$ cat src/rtl/hazard_ctrl_pkg.sv
// Shared definitions for the pipeline hazard controller: FSM state encoding,
// register-address defaults and the R0 index.
package hazard_ctrl_pkg;

    localparam int REG_W_DEF      = 4;
    localparam int MD_LATENCY_DEF = 4;
    localparam int R0_IDX         = 0;
    localparam int PERF_W         = 16;

    typedef enum logic {
        RUN     = 1'b0,
        MD_BUSY = 1'b1
    } hz_state_t;

endpackage

$ cat src/rtl/hazard_perf_cnt.sv
// Pair of saturating 16-bit event counters (stall cycles, taken-branch flushes).
module hazard_perf_cnt
    import hazard_ctrl_pkg::*;
(
    input  logic              clk,
    input  logic              rst,
    input  logic              i_stall_inc,
    input  logic              i_flush_inc,
    output logic [PERF_W-1:0] o_stall_cycles,
    output logic [PERF_W-1:0] o_flush_count
);

    logic [1:0]        w_inc;
    logic [PERF_W-1:0] r_cnt [2];

    assign w_inc = {i_flush_inc, i_stall_inc};

    generate
        for (genvar gi = 0; gi < 2; gi++) begin : g_cnt
            always_ff @(posedge clk) begin
                if (rst) begin
                    r_cnt[gi] <= '0;
                end else if (w_inc[gi] && (r_cnt[gi] != {PERF_W{1'b1}})) begin
                    r_cnt[gi] <= r_cnt[gi] + 1'b1;
                end
            end
        end
    endgenerate

    assign o_stall_cycles = r_cnt[0];
    assign o_flush_count  = r_cnt[1];

endmodule

$ cat src/rtl/hazard_ctrl.sv
// Pipeline sequencing controller: load-use stalls, taken-branch flushes and
// multi-cycle muldiv hold. Optional perf counters under HAZARD_PERF_EN.
module hazard_ctrl
    import hazard_ctrl_pkg::*;
#(
    parameter int MD_LATENCY = MD_LATENCY_DEF,
    parameter int REG_W      = REG_W_DEF
) (
    input  logic             clk,
    input  logic             rst,
    input  logic [REG_W-1:0] bIFID_RR1,
    input  logic [REG_W-1:0] bIFID_RR2,
    input  logic [REG_W-1:0] bIDEX_RR1,
    input  logic             bIDEX_memRead,
    input  logic             bIDEX_muldiv,
    input  logic             branch_taken,
    output logic             pcWrite,
    output logic             bIFID_write,
    output logic             bIFID_flush,
    output logic             bIDEX_write,
    output logic             bIDEX_flush,
    output logic             bEXMEM_bubble,
    output logic             md_start,
    output logic             md_done,
    output logic             md_busy
`ifdef HAZARD_PERF_EN
    ,
    output logic [15:0]      stall_cycles,
    output logic [15:0]      flush_count
`endif
);

    localparam int CNT_W = $clog2(MD_LATENCY);

    hz_state_t        r_state;
    logic [CNT_W-1:0] r_cnt;
    logic             w_load_use;

    assign w_load_use = bIDEX_memRead
                     && (bIDEX_RR1 != REG_W'(R0_IDX))
                     && ((bIDEX_RR1 == bIFID_RR1) || (bIDEX_RR1 == bIFID_RR2));

    // Branch outranks muldiv: a muldiv squashed by the branch must not start.
    always_ff @(posedge clk) begin
        if (rst) begin
            r_state <= RUN;
            r_cnt   <= '0;
        end else begin
            case (r_state)
                RUN: begin
                    if (!branch_taken && bIDEX_muldiv) begin
                        r_state <= MD_BUSY;
                        r_cnt   <= CNT_W'(MD_LATENCY - 2);
                    end
                end
                MD_BUSY: begin
                    if (r_cnt == '0) begin
                        r_state <= RUN;
                    end else begin
                        r_cnt <= r_cnt - 1'b1;
                    end
                end
                default: r_state <= RUN;
            endcase
        end
    end

    always_comb begin
        pcWrite       = 1'b1;
        bIFID_write   = 1'b1;
        bIFID_flush   = 1'b0;
        bIDEX_write   = 1'b1;
        bIDEX_flush   = 1'b0;
        bEXMEM_bubble = 1'b0;
        md_start      = 1'b0;
        md_done       = 1'b0;
        md_busy       = 1'b0;
        if (rst) begin
            pcWrite       = 1'b0;
            bIFID_write   = 1'b0;
            bIDEX_write   = 1'b0;
            bIFID_flush   = 1'b1;
            bIDEX_flush   = 1'b1;
            bEXMEM_bubble = 1'b1;
        end else if (r_state == RUN) begin
            if (branch_taken) begin
                bIFID_flush = 1'b1;
                bIDEX_flush = 1'b1;
            end else if (bIDEX_muldiv) begin
                md_start      = 1'b1;
                md_busy       = 1'b1;
                pcWrite       = 1'b0;
                bIFID_write   = 1'b0;
                bIDEX_write   = 1'b0;
                bEXMEM_bubble = 1'b1;
            end else if (w_load_use) begin
                pcWrite     = 1'b0;
                bIFID_write = 1'b0;
                bIDEX_flush = 1'b1;
            end
        end else begin
            md_busy = 1'b1;
            if (r_cnt != '0) begin
                pcWrite       = 1'b0;
                bIFID_write   = 1'b0;
                bIDEX_write   = 1'b0;
                bEXMEM_bubble = 1'b1;
            end else begin
                md_done = 1'b1;
            end
        end
    end

`ifdef HAZARD_PERF_EN
    logic w_stall_inc;
    logic w_flush_inc;

    assign w_stall_inc = !rst && !pcWrite;
    assign w_flush_inc = !rst && (r_state == RUN) && branch_taken;

    hazard_perf_cnt u_perf (
        .clk            (clk),
        .rst            (rst),
        .i_stall_inc    (w_stall_inc),
        .i_flush_inc    (w_flush_inc),
        .o_stall_cycles (stall_cycles),
        .o_flush_count  (flush_count)
    );
`endif

endmodule

$ cat config.mk
export PLATFORM = asap7
export DESIGN_NAME = hazard_ctrl
export DESIGN_NICKNAME = d
export VERILOG_FILES = /design/src/rtl/hazard_ctrl_pkg.sv /design/src/rtl/hazard_perf_cnt.sv /design/src/rtl/hazard_ctrl.sv
export SDC_FILE = /design/constraint.sdc
export NUM_CORES = 1
export LEC_CHECK = 0
export BUFFER_PORTS_ARGS = -buffer_cell BUFx2_ASAP7_75t_R
export CELL_PAD_IN_SITES_DETAIL_PLACEMENT = 2
export CELL_PAD_IN_SITES_GLOBAL_PLACEMENT = 2
export CORE_MARGIN = 1
export CORE_UTILIZATION = 24
export CORNER = WC
export DETAILED_ROUTE_END_ITERATION = 16
export HOLD_SLACK_MARGIN = 6.0
export PLACE_DENSITY = 0.88
export SYNTH_ARGS = -nofsm -noshare
export SYNTH_HDL_FRONTEND = slang
export SYNTH_HIERARCHICAL = 1
export SYNTH_MINIMUM_KEEP_SIZE = 0
export SYNTH_SLANG_ARGS = --single-unit
$ cat constraint.sdc
# times in ps, capacitances in fF
create_clock -name clk -period 710 [get_ports clk]
set_input_delay 142 -clock clk [delete_from_list [all_inputs] [get_ports clk]]
set_output_delay 142 -clock clk [all_outputs]
set_load 5 [all_outputs]
# Word level (Yosys, flattened, before mapping)
# Cells that the tools add are included.
# word_totals
regBits	3
in_bits	17
wordCells	52
# op_classes
n_addsub	1
eq_ne	4
n_mux	35
bitwise_logic	1
reduce_logical	9
# ops
op	n
$mux W1	31
$eq A4 B4 Y1	2
$mux W2	2
$ne A2 B2 Y1 const B	2
$pmux W2 S2	1
$reduce_bool A4 Y1	1
$logic_and A1 B1 Y1	3
$logic_not A2 Y1	1
$pmux W1 S2	1
$reduce_and A2 Y1	1
$reduce_bool A2 Y1	1
$sub A2 B1 Y2 const B	1
$logic_not A1 Y1	1
$logic_or A1 B1 Y1	1
$not A1 Y1	1

# Depth between registers and ports, before layout
# Gate-level depths: netlist of run 1.
# logic_depth
word_depth	8
mapped_depth	6
depth_no_buf	4

# Worst setup path after synthesis of run 1
# Ideal clock, no wire load.
# synth_timing
path_type	input-to-output
startpoint	input port bIFID_RR1[2]
endpoint	output port pcWrite
t_arrival_ps	380.7
required_ps	568.0
path_slack_ps	187.3
path_stages	5
n_path_buf	1
cell_sequence	XOR2x2 > OR4x1 > AO21x2 > OA31x2 > BUFx2
# synth_between
elab_chain_len	8
# synth_lines
element	line_no	rtl
start, declared	hazard_ctrl.sv:11	input logic [REG_W-1:0] bIFID_RR1,
$eq A4 B4 Y1	hazard_ctrl.sv:41	&& ((bIDEX_RR1 == bIFID_RR1) || (bIDEX_RR1 == bIFID_RR2));
$logic_or A1 B1 Y1	hazard_ctrl.sv:41	
$logic_and A1 B1 Y1	hazard_ctrl.sv:41	
$mux W1 (5 in a row)	-	
end, declared	hazard_ctrl.sv:17	output logic pcWrite,
# No other way between the ends.

# Worst setup path after layout of run 1
# layout_timing
startpoint	input port bIDEX_RR1[2]
endpoint	output port bIFID_write
# layout_between
elab_chain_len	8
# layout_lines
element	line_no	rtl
start, declared	hazard_ctrl.sv:13	input logic [REG_W-1:0] bIDEX_RR1,
$eq A4 B4 Y1 / $reduce_bool A4 Y1 (equally long branches)	hazard_ctrl.sv:41, hazard_ctrl.sv:40	
$logic_or A1 B1 Y1 / $logic_and A1 B1 Y1 (equally long branches)	hazard_ctrl.sv:41, hazard_ctrl.sv:40	
$logic_and A1 B1 Y1 *	hazard_ctrl.sv:41	
$mux W1 *	hazard_ctrl.sv:96	end else if (w_load_use) begin
$mux W1 *	hazard_ctrl.sv:89	end else if (bIDEX_muldiv) begin
$mux W1 *	hazard_ctrl.sv:86	if (branch_taken) begin
$mux W1 *	hazard_ctrl.sv:85	end else if (r_state == RUN) begin
$mux W1 *	hazard_ctrl.sv:78	if (rst) begin
end, declared	hazard_ctrl.sv:18	output logic bIFID_write,
# Mark *: on every way between the ends. The rest lies on a longest branch, timed or not.

==> results.cfg, run 1 <==
[yosys]
netlist_area_um2 = 4.93
netlist_top_cells_count = XOR2x2, INVx1, DFFHQNx1, OR4x1
ys_async_sr_fraction_pct = 0
yosys_warnings = 32
synth_top_area_share_pct = 26.0
yosysSeqAreaShare_pct = 17.8
yosysUniqueCellTypes = 20
synth_top_cell_by_area = XOR2x2
synth_fp_nets = 58
ys_top_cells_by_area = XOR2x2, DFFHQNx1, OR4x1, INVx1, OA31x2
synth_most_common_cell = XOR2x2
avgSynthCellArea_um2 = 0.120
syn_inst = 41
ys_ff_latch = 3
synth_ff_type = DFFHQNx1

[power_and_ir_drop]
p_leak_nw = 85.3
power_density_nw_per_um2 = 2530
ir_drop_v = 0.000958
power.total_mw = 0.0196

[global_routing]
grt_pass1_vias = 519
grt_pass1_wl_um = 212
grt_usage_pct = 3.96
gr-total-overflow = 0
grt_max_degree = 6

[run]
cap_viol_max_count = 0

[floorplanning]
coreArea_um2 = 19.4
rows = 16
io-pin-count = 26
die_h_um = 6.53
die-area_um2 = 42.7
die_w_um = 6.53
start_util_pct = 25.5

[clocking]
numCtsBuffers = 3
cts_tree = done
hold_buffers = 0
clock_sink_count = 3
clkTransAtPathRegs_ps = 16
ctsResizeCount = 0
clockBufferDepth = 2
h-tree-depth = 1
clk_latency_ps = 50
cts_root_buf = BUFx2
cts_setup_buffers = 0

[sta]
period_minus_slack_ps = 540
skew_ps = 2.51
hold_viol = 0
slew_headroom_pct = 77.9
setup_viol = 0
tns_ps = 0
tightestPinTransition_ps = 70.7
slew_violations = 0
min_period_over_period_pct = 76.0
rsz0062_at_grt = false
max_freq_mhz = 1850

[placement]
gp_congestion = 0.469
hpwl_um = 112
numPortBuffers = 25

[detailed_routing]
vias = 444
finalWirelength_um = 122
dr.pass1.iters = 2
drt-initial-drc-count = 6
routedWlPerCell_um = 1.22
avgViaCountPerCell = 4.44
ant_nets = 0
drc = 0

[setup_path]
start_kind = input port
rr_worst_depth = 4
cp_max_fo = 3
cp-endpoint = bIFID_write
worstSetupPathType = in -> out
reg2reg_from = r_state
critPathArrivalTime_ps = 398
endpoint_kind = output port
crit_path_start = bIDEX_RR1[2]
required_ps = 568
r2r_end = r_state
regToRegSetupSlack_ps = 465

[finish]
syn_to_final_growth_pct = 57.4
final_nets = 86
diodes = 0
final_layout_size_suffix_gt1_share_pct = 69.1
fin_util_pct = 40.1
n_fill_cell = 139

[outcome]
outcome = complete, no violations

[worst_hold_path]
holdCritStartpoint = rst
min_path_type = in -> reg
[power breakdown]
group | internal [mW] | total (mW) | switching (mW) | leakage, nW
Clock | 0.00437 | 0.00650 | 0.00212 | 3.77
Combinational | 0.00438 | 0.00859 | 0.00414 | 73.5
Sequential | 0.00431 | 0.00455 | 0.000240 | 8.06
Total | 0.0131 | 0.0196 | 0.00650 | 85.3
[area by class of cell]
class	count	area (um2)	share of cell area (%)
timing repair buffer	25	1.82	23.5
tap	32	0.933	12.0
multi-input combinational	29	3.51	45.3
clock buffer	4	0.292	3.76
inverter	7	0.321	4.14
sequential	3	0.875	11.3
[worst min path at each step]
stage | to | slack (ps) | depth (start not counted)
finish | r_state | 134 | 3
global route | r_state | 135 | 3
floorplan | r_state | 132 | 3
CTS | r_state | 133 | 3
detailed placement | r_state | 139 | 3
global placement | r_state | 138 | 3
[cells in the final DEF, fill, tap and decap left out, types with 2 or more instances in the layout]
| cell type | netlist | final |
|---|---|---|
| DFFHQNx1 | 3 | 3 |
| OR4x1 | 3 | 3 |
| XOR2x2 | 8 | 8 |
| AND3x1 | 2 | 2 |
| AND2x2 | 2 | 2 |
| NOR2x1 | 2 | 2 |
| AO21x1 | 2 | 2 |
| OA21x2 | 2 | 2 |
| INVx1 | 6 | 6 |
| BUFx2 | 1 | 29 |
[state kept, by name (all words and copies together) (netlist names)]
name / cells
r_cnt: 2
r_state: 1
[worst max-delay path, stage by stage]
cell and delay [ps]:
BUFx2 29, XOR2x2 41, OR4x1 58, AO21x2 44, OA31x2 39, BUFx2 43
[logic make-up (layout without fill, tap and decap cells)]
family	count (synthesis)	count (layout)	share of synthesized area [%]
AOI/OAI and AO/OA	8	8	18.9
xor gates and xnor gates	8	8	26.0
buffers and inverters	9	36	10.9
DFF	3	3	17.8
and+or+nand+nor	13	13	26.3
[stage by stage]
step	area [um2]	std cells	hold slack, ps	worst slack [ps]
3_3_place_gp	7.46	96	138	171
6_report	7.76	100	134	170
2_1_floorplan	4.93	41	132	187
5_1_grt	7.76	100	135	162
4_1_cts	7.76	100	133	169
3_5_place_dp	7.46	96	139	169
[routing by layer]
metal | track usage [%] | vias up | routed length, um
M1 | - | 187 | -
M2 | 6.28 | 210 | 39
M3 | 7.98 | 30 | 55
M4 | 2.20 | 17 | 15
M5 | 3.07 | 0 | 12
M6 | 0 | 0 | 0
M7 | 0 | - | 0
Note: power is estimated with default switching activity, not from simulation.
==> run 2: changes to the inputs <==
- CORE_UTILIZATION: 24 -> 20
- PLACE_DENSITY: 0.88 -> 0.79
- clock period: 710 -> 480 ps (I/O delays scaled with it)
==> run 2 against run 1 <==
Against the previous run: sequential cell count stayed put; routed wire length is 4.1% higher; design area increased by 1.5%; clock power rose by 46%; critical endpoint unchanged.
==> results.cfg, run 2 (same netlist as run 1, synthesis figures left out) <==
[finish]
diodes = 0
reg.largest.list = r_cnt: 2 flops, r_state: 1 flops
final_layout_size_suffix_gt1_share_pct = 69.1
final_nets = 86
mostFrequentLayoutCell = BUFx2
regMostFlops = r_cnt
layout.cells.non_filler = 104
syn_to_final_growth_pct = 59.8
largest_reg_flops = 2
final_cell_mix = BUFx2, XOR2x2, INVx1

[clocking]
cts_tree = done
cts_root_buf = BUFx2
clock_sink_count = 3
clkTransAtPathRegs_ps = 16
numCtsBuffers = 3
cts_setup_buffers = 0
clockBufferDepth = 2
ctsResizeCount = 0
hold_buffers = 0
h-tree-depth = 1
clk_latency_ps = 50

[setup_path]
worstSetupPathType = in -> out
rr_worst_depth = 4
critPathArrivalTime_ps = 353
crit_path_start = bIDEX_RR1[2]
start_kind = input port
required_ps = 384
cp.buffers_inverters = 2
crit_family = compound AO/OA/AOI/OAI gates
cp-endpoint = bIFID_write
crit_cells = 6
regToRegSetupSlack_ps = 234
worst_path_largest_cell_delay_ps = 59
cp_max_fo = 3
cp_slowest_cell = OR4x1
cpMostUsedCell = BUFx2
r2r_end = r_state
path_cells = BUFx2 -> XOR2x2 -> OR4x1 -> AO21x2 -> OA31x2 -> BUFx2
reg2reg_from = r_state
endpoint_kind = output port

[floorplanning]
start_util_pct = 20.6
io-pin-count = 26
die_h_um = 6.96
rows = 18
die_w_um = 6.96
coreArea_um2 = 23.9
die-area_um2 = 48.5

[detailed_routing]
drt-initial-drc-count = 4
wirelength_m2_um = 38
dr.pass1.iters = 2
avgViaCountPerCell = 4.13
route.m3.wl_um = 63
routedWlPerCell_um = 1.22
drc = 0
vias = 429
finalWirelength_um = 127
ant_nets = 0
dr_wl_m4_um = 13

[sta]
tns_ps = 0
period_minus_slack_ps = 449
hold_viol = 0
max_freq_mhz = 2230
holdWs_ps = 88.7
tightestPinTransition_ps = 72.8
rsz0062_at_grt = false
setup_viol = 0
min_period_over_period_pct = 93.6
skew_ps = 2.54
slew_violations = 0
slew_headroom_pct = 77.2

[global_routing]
grt_pass1_wl_um = 220
grt_max_degree = 6
grt_pass1_vias = 531
grt_usage_pct = 3.59
gr-total-overflow = 0

[placement]
hpwl_um = 123
place_inst = 100
gp_congestion = 0.488
numPortBuffers = 25

[run]
cap_viol_max_count = 0

[power_and_ir_drop]
p_leak_nw = 85.3
ir_drop_v = 0.00125
power_density_nw_per_um2 = 3680

[worst_hold_path]
min_path_type = in -> reg

[outcome]
outcome = complete, no violations
==> run 2: power breakdown <==
part / leakage [nW] / switching, mW / total [mW] / internal, mW
Combinational: 73.5 / 0.00614 / 0.0127 / 0.00648
Sequential: 8.06 / 0.000364 / 0.00674 / 0.00637
Clock: 3.77 / 0.00305 / 0.00951 / 0.00646
==> run 2: how the worst min path moves through the flow <==
stage,cells past startpoint,startpoint,slack (ps),to
2_1_floorplan,2,rst,106,r_state
3_3_place_gp,3,r_cnt[0],138,r_cnt[0]
3_5_place_dp,3,r_cnt[1],141,r_state
4_1_cts,3,rst,89,r_state
5_1_grt,3,rst,89,r_state
6_report,3,rst,89,r_state
==> run 2: cell type report <==
cell class                 instances  area [um2]
tap                               36        1.05
inverter                           7       0.321
multi-input combinational         29        3.51
clock buffer                       4       0.292
fill                             154        16.0
timing repair buffer              25        1.82
sequential                         3       0.875
==> run 2: routing by layer <==
metal  vias up  part of all wire [%]  global-route usage (%)
M1         187                     -                       -
M2         200                    30                    5.08
M3          29                    50                    7.57
M4          13                    10                    2.04
M5           0                   9.4                    3.04
M6           0                     0                       0
M7           -                     0                       0
==> run 2: stage by stage <==
stage                     instance area (um2)  utilization [%]  power [mW]  setup slack, ps
after CTS                                7.87             33.0      0.0294             30.0
after global routing                     7.87             33.0      0.0303             20.7
after global placement                   7.58             31.7      0.0196             32.4
final                                    7.87             33.0      0.0289             30.6
after floorplan                          4.93                -      0.0159             48.7
after detailed placement                 7.58             31.7      0.0198             30.0
==> run 2: worst register-to-register path, delay by kind of cell (launching register included) <==
kind                   cells  stage delay, ps
buffers and inverters      2              36
DFF                        1             100
and+or+nand+nor            2              94
==> run 3: changes to the inputs <==
- PLACE_DENSITY: 0.79 -> 0.72
==> run 3 against run 2 <==
Against the previous run: sequential power is essentially flat; routed wire length grew 2.4%; critical endpoint unchanged; hold slack gained 1.4 ps; register-to-register slack about the same; critical path type unchanged; critical path depth stayed put; global-route usage up 0.089 points; die area stayed put; clock power up 0.6%; clock skew is 0.72 ps lower; via count grew 1.6%; power increased by 0.27%.
==> results.cfg, run 3 (same netlist as run 1, synthesis figures left out) <==
[clocking]
clockBufferDepth = 2
clock_sink_count = 3
cts_root_buf = BUFx2
cts_setup_buffers = 0
clk_latency_ps = 50
h-tree-depth = 1
clkTransAtPathRegs_ps = 15
ctsResizeCount = 0
hold_buffers = 0
numCtsBuffers = 3
cts_tree = done

[sta]
hold_viol = 0
slew_violations = 0
period_minus_slack_ps = 448
setup_viol = 0
tightestPinTransition_ps = 69.8
worst_slack_ps = 31.9
skew_ps = 1.82
rsz0062_at_grt = false
tns_ps = 0
holdWs_ps = 90.1
slew_headroom_pct = 78.2
max_freq_mhz = 2230
min_period_over_period_pct = 93.4

[setup_path]
path_cells = BUFx2 -> XOR2x2 -> OR4x1 -> AO21x2 -> OA31x2 -> BUFx2
cpMostUsedCell = BUFx2
worst_path_largest_cell_delay_ps = 59
endpoint_kind = output port
cp_slowest_cell = OR4x1
required_ps = 384
cp_max_fo = 3
start_kind = input port
critPathArrivalTime_ps = 352
worstSetupPathType = in -> out

[placement]
gp_congestion = 0.458
placed_area_um2 = 7.58
place_ws_ps = 29.9
numPortBuffers = 25
hpwl_um = 115

[detailed_routing]
finalWirelength_um = 130
routedWlPerCell_um = 1.25
drc = 0
dr.pass1.iters = 2
drt-initial-drc-count = 1
top_layer_used = M5
dr_wl_m4_um = 9
route.m3.wl_um = 55
vias = 436
avgViaCountPerCell = 4.19
wirelength_m2_um = 48
ant_nets = 0

[power_and_ir_drop]
power_density_nw_per_um2 = 3690
p_leak_nw = 85.3
ir_drop_v = 0.00101

[global_routing]
grt_pass1_vias = 504
grt_max_degree = 6
gr-total-overflow = 0
grt_pass1_wl_um = 225
grt_usage_pct = 3.68

[finish]
largest_reg_flops = 2
final_cell_mix = BUFx2, XOR2x2, INVx1
syn_to_final_growth_pct = 59.8
diodes = 0
regMostFlops = r_cnt
final_nets = 86
mostFrequentLayoutCell = BUFx2
final_layout_size_suffix_gt1_share_pct = 69.1
fin_area_um2 = 7.87
reg.largest.list = r_cnt: 2 flops, r_state: 1 flops

[floorplanning]
die-area_um2 = 48.5
start_util_pct = 20.6
coreArea_um2 = 23.9
io-pin-count = 26
die_w_um = 6.96
die_h_um = 6.96
rows = 18

[run]
cap_viol_max_count = 0

[worst_hold_path]
min_path_type = in -> reg

[outcome]
outcome = complete, no violations
[run 3: path summary, 6_finish.rpt]
kind / startpoint / end / slack (ps) / cells past startpoint
worst min-delay path: rst / r_state / 90 / 3
worst min register to register: r_cnt[1] / r_state / 136 / 3
worst max register to register: r_state / r_state / 235 / 4
worst max-delay path: bIDEX_RR1[2] / bIFID_write / 32 / 6
[run 3: critical path, delay by kind of cell]
family / cells / cell delay, ps
xor gates and xnor gates: 1 / 41
buffers and inverters: 2 / 73
and+or+nand+nor: 1 / 59
AOI/OAI and AO/OA: 2 / 83
[run 3: cell type report]
cell class / instances / area, um2
Inverter: 7 / 0.321
Clock buffer: 4 / 0.292
Timing Repair Buffer: 25 / 1.82
Multi-Input combinational cell: 29 / 3.51
Sequential cell: 3 / 0.875
Fill cell: 161 / 16.0
Tap cell: 36 / 1.05
[run 3: through the flow]
stage | instances | util [%] | power [mW]
after detailed placement | 100 | 31.7 | 0.0197
final | 104 | 33.0 | 0.0290
after CTS | 104 | 33.0 | 0.0295
after global routing | 104 | 33.0 | 0.0303
after global placement | 100 | 31.7 | 0.0196
after floorplan | 41 | - | 0.0159
[run 3: per-layer routing]
metal  up-vias  track usage [%]
M4          17             1.36
M7           -                0
M5           0             3.91
M1         187                -
M2         206             6.98
M6           0                0
M3          26             6.21
[run 3: power by group]
| group | internal, mW | switching (mW) | leakage [nW] |
|---|---|---|---|
| Sequential | 0.00637 | 0.000350 | 8.06 |
| Clock | 0.00647 | 0.00310 | 3.77 |
| Combinational | 0.00648 | 0.00618 | 73.5 |
| Total | 0.0193 | 0.00963 | 85.3 |
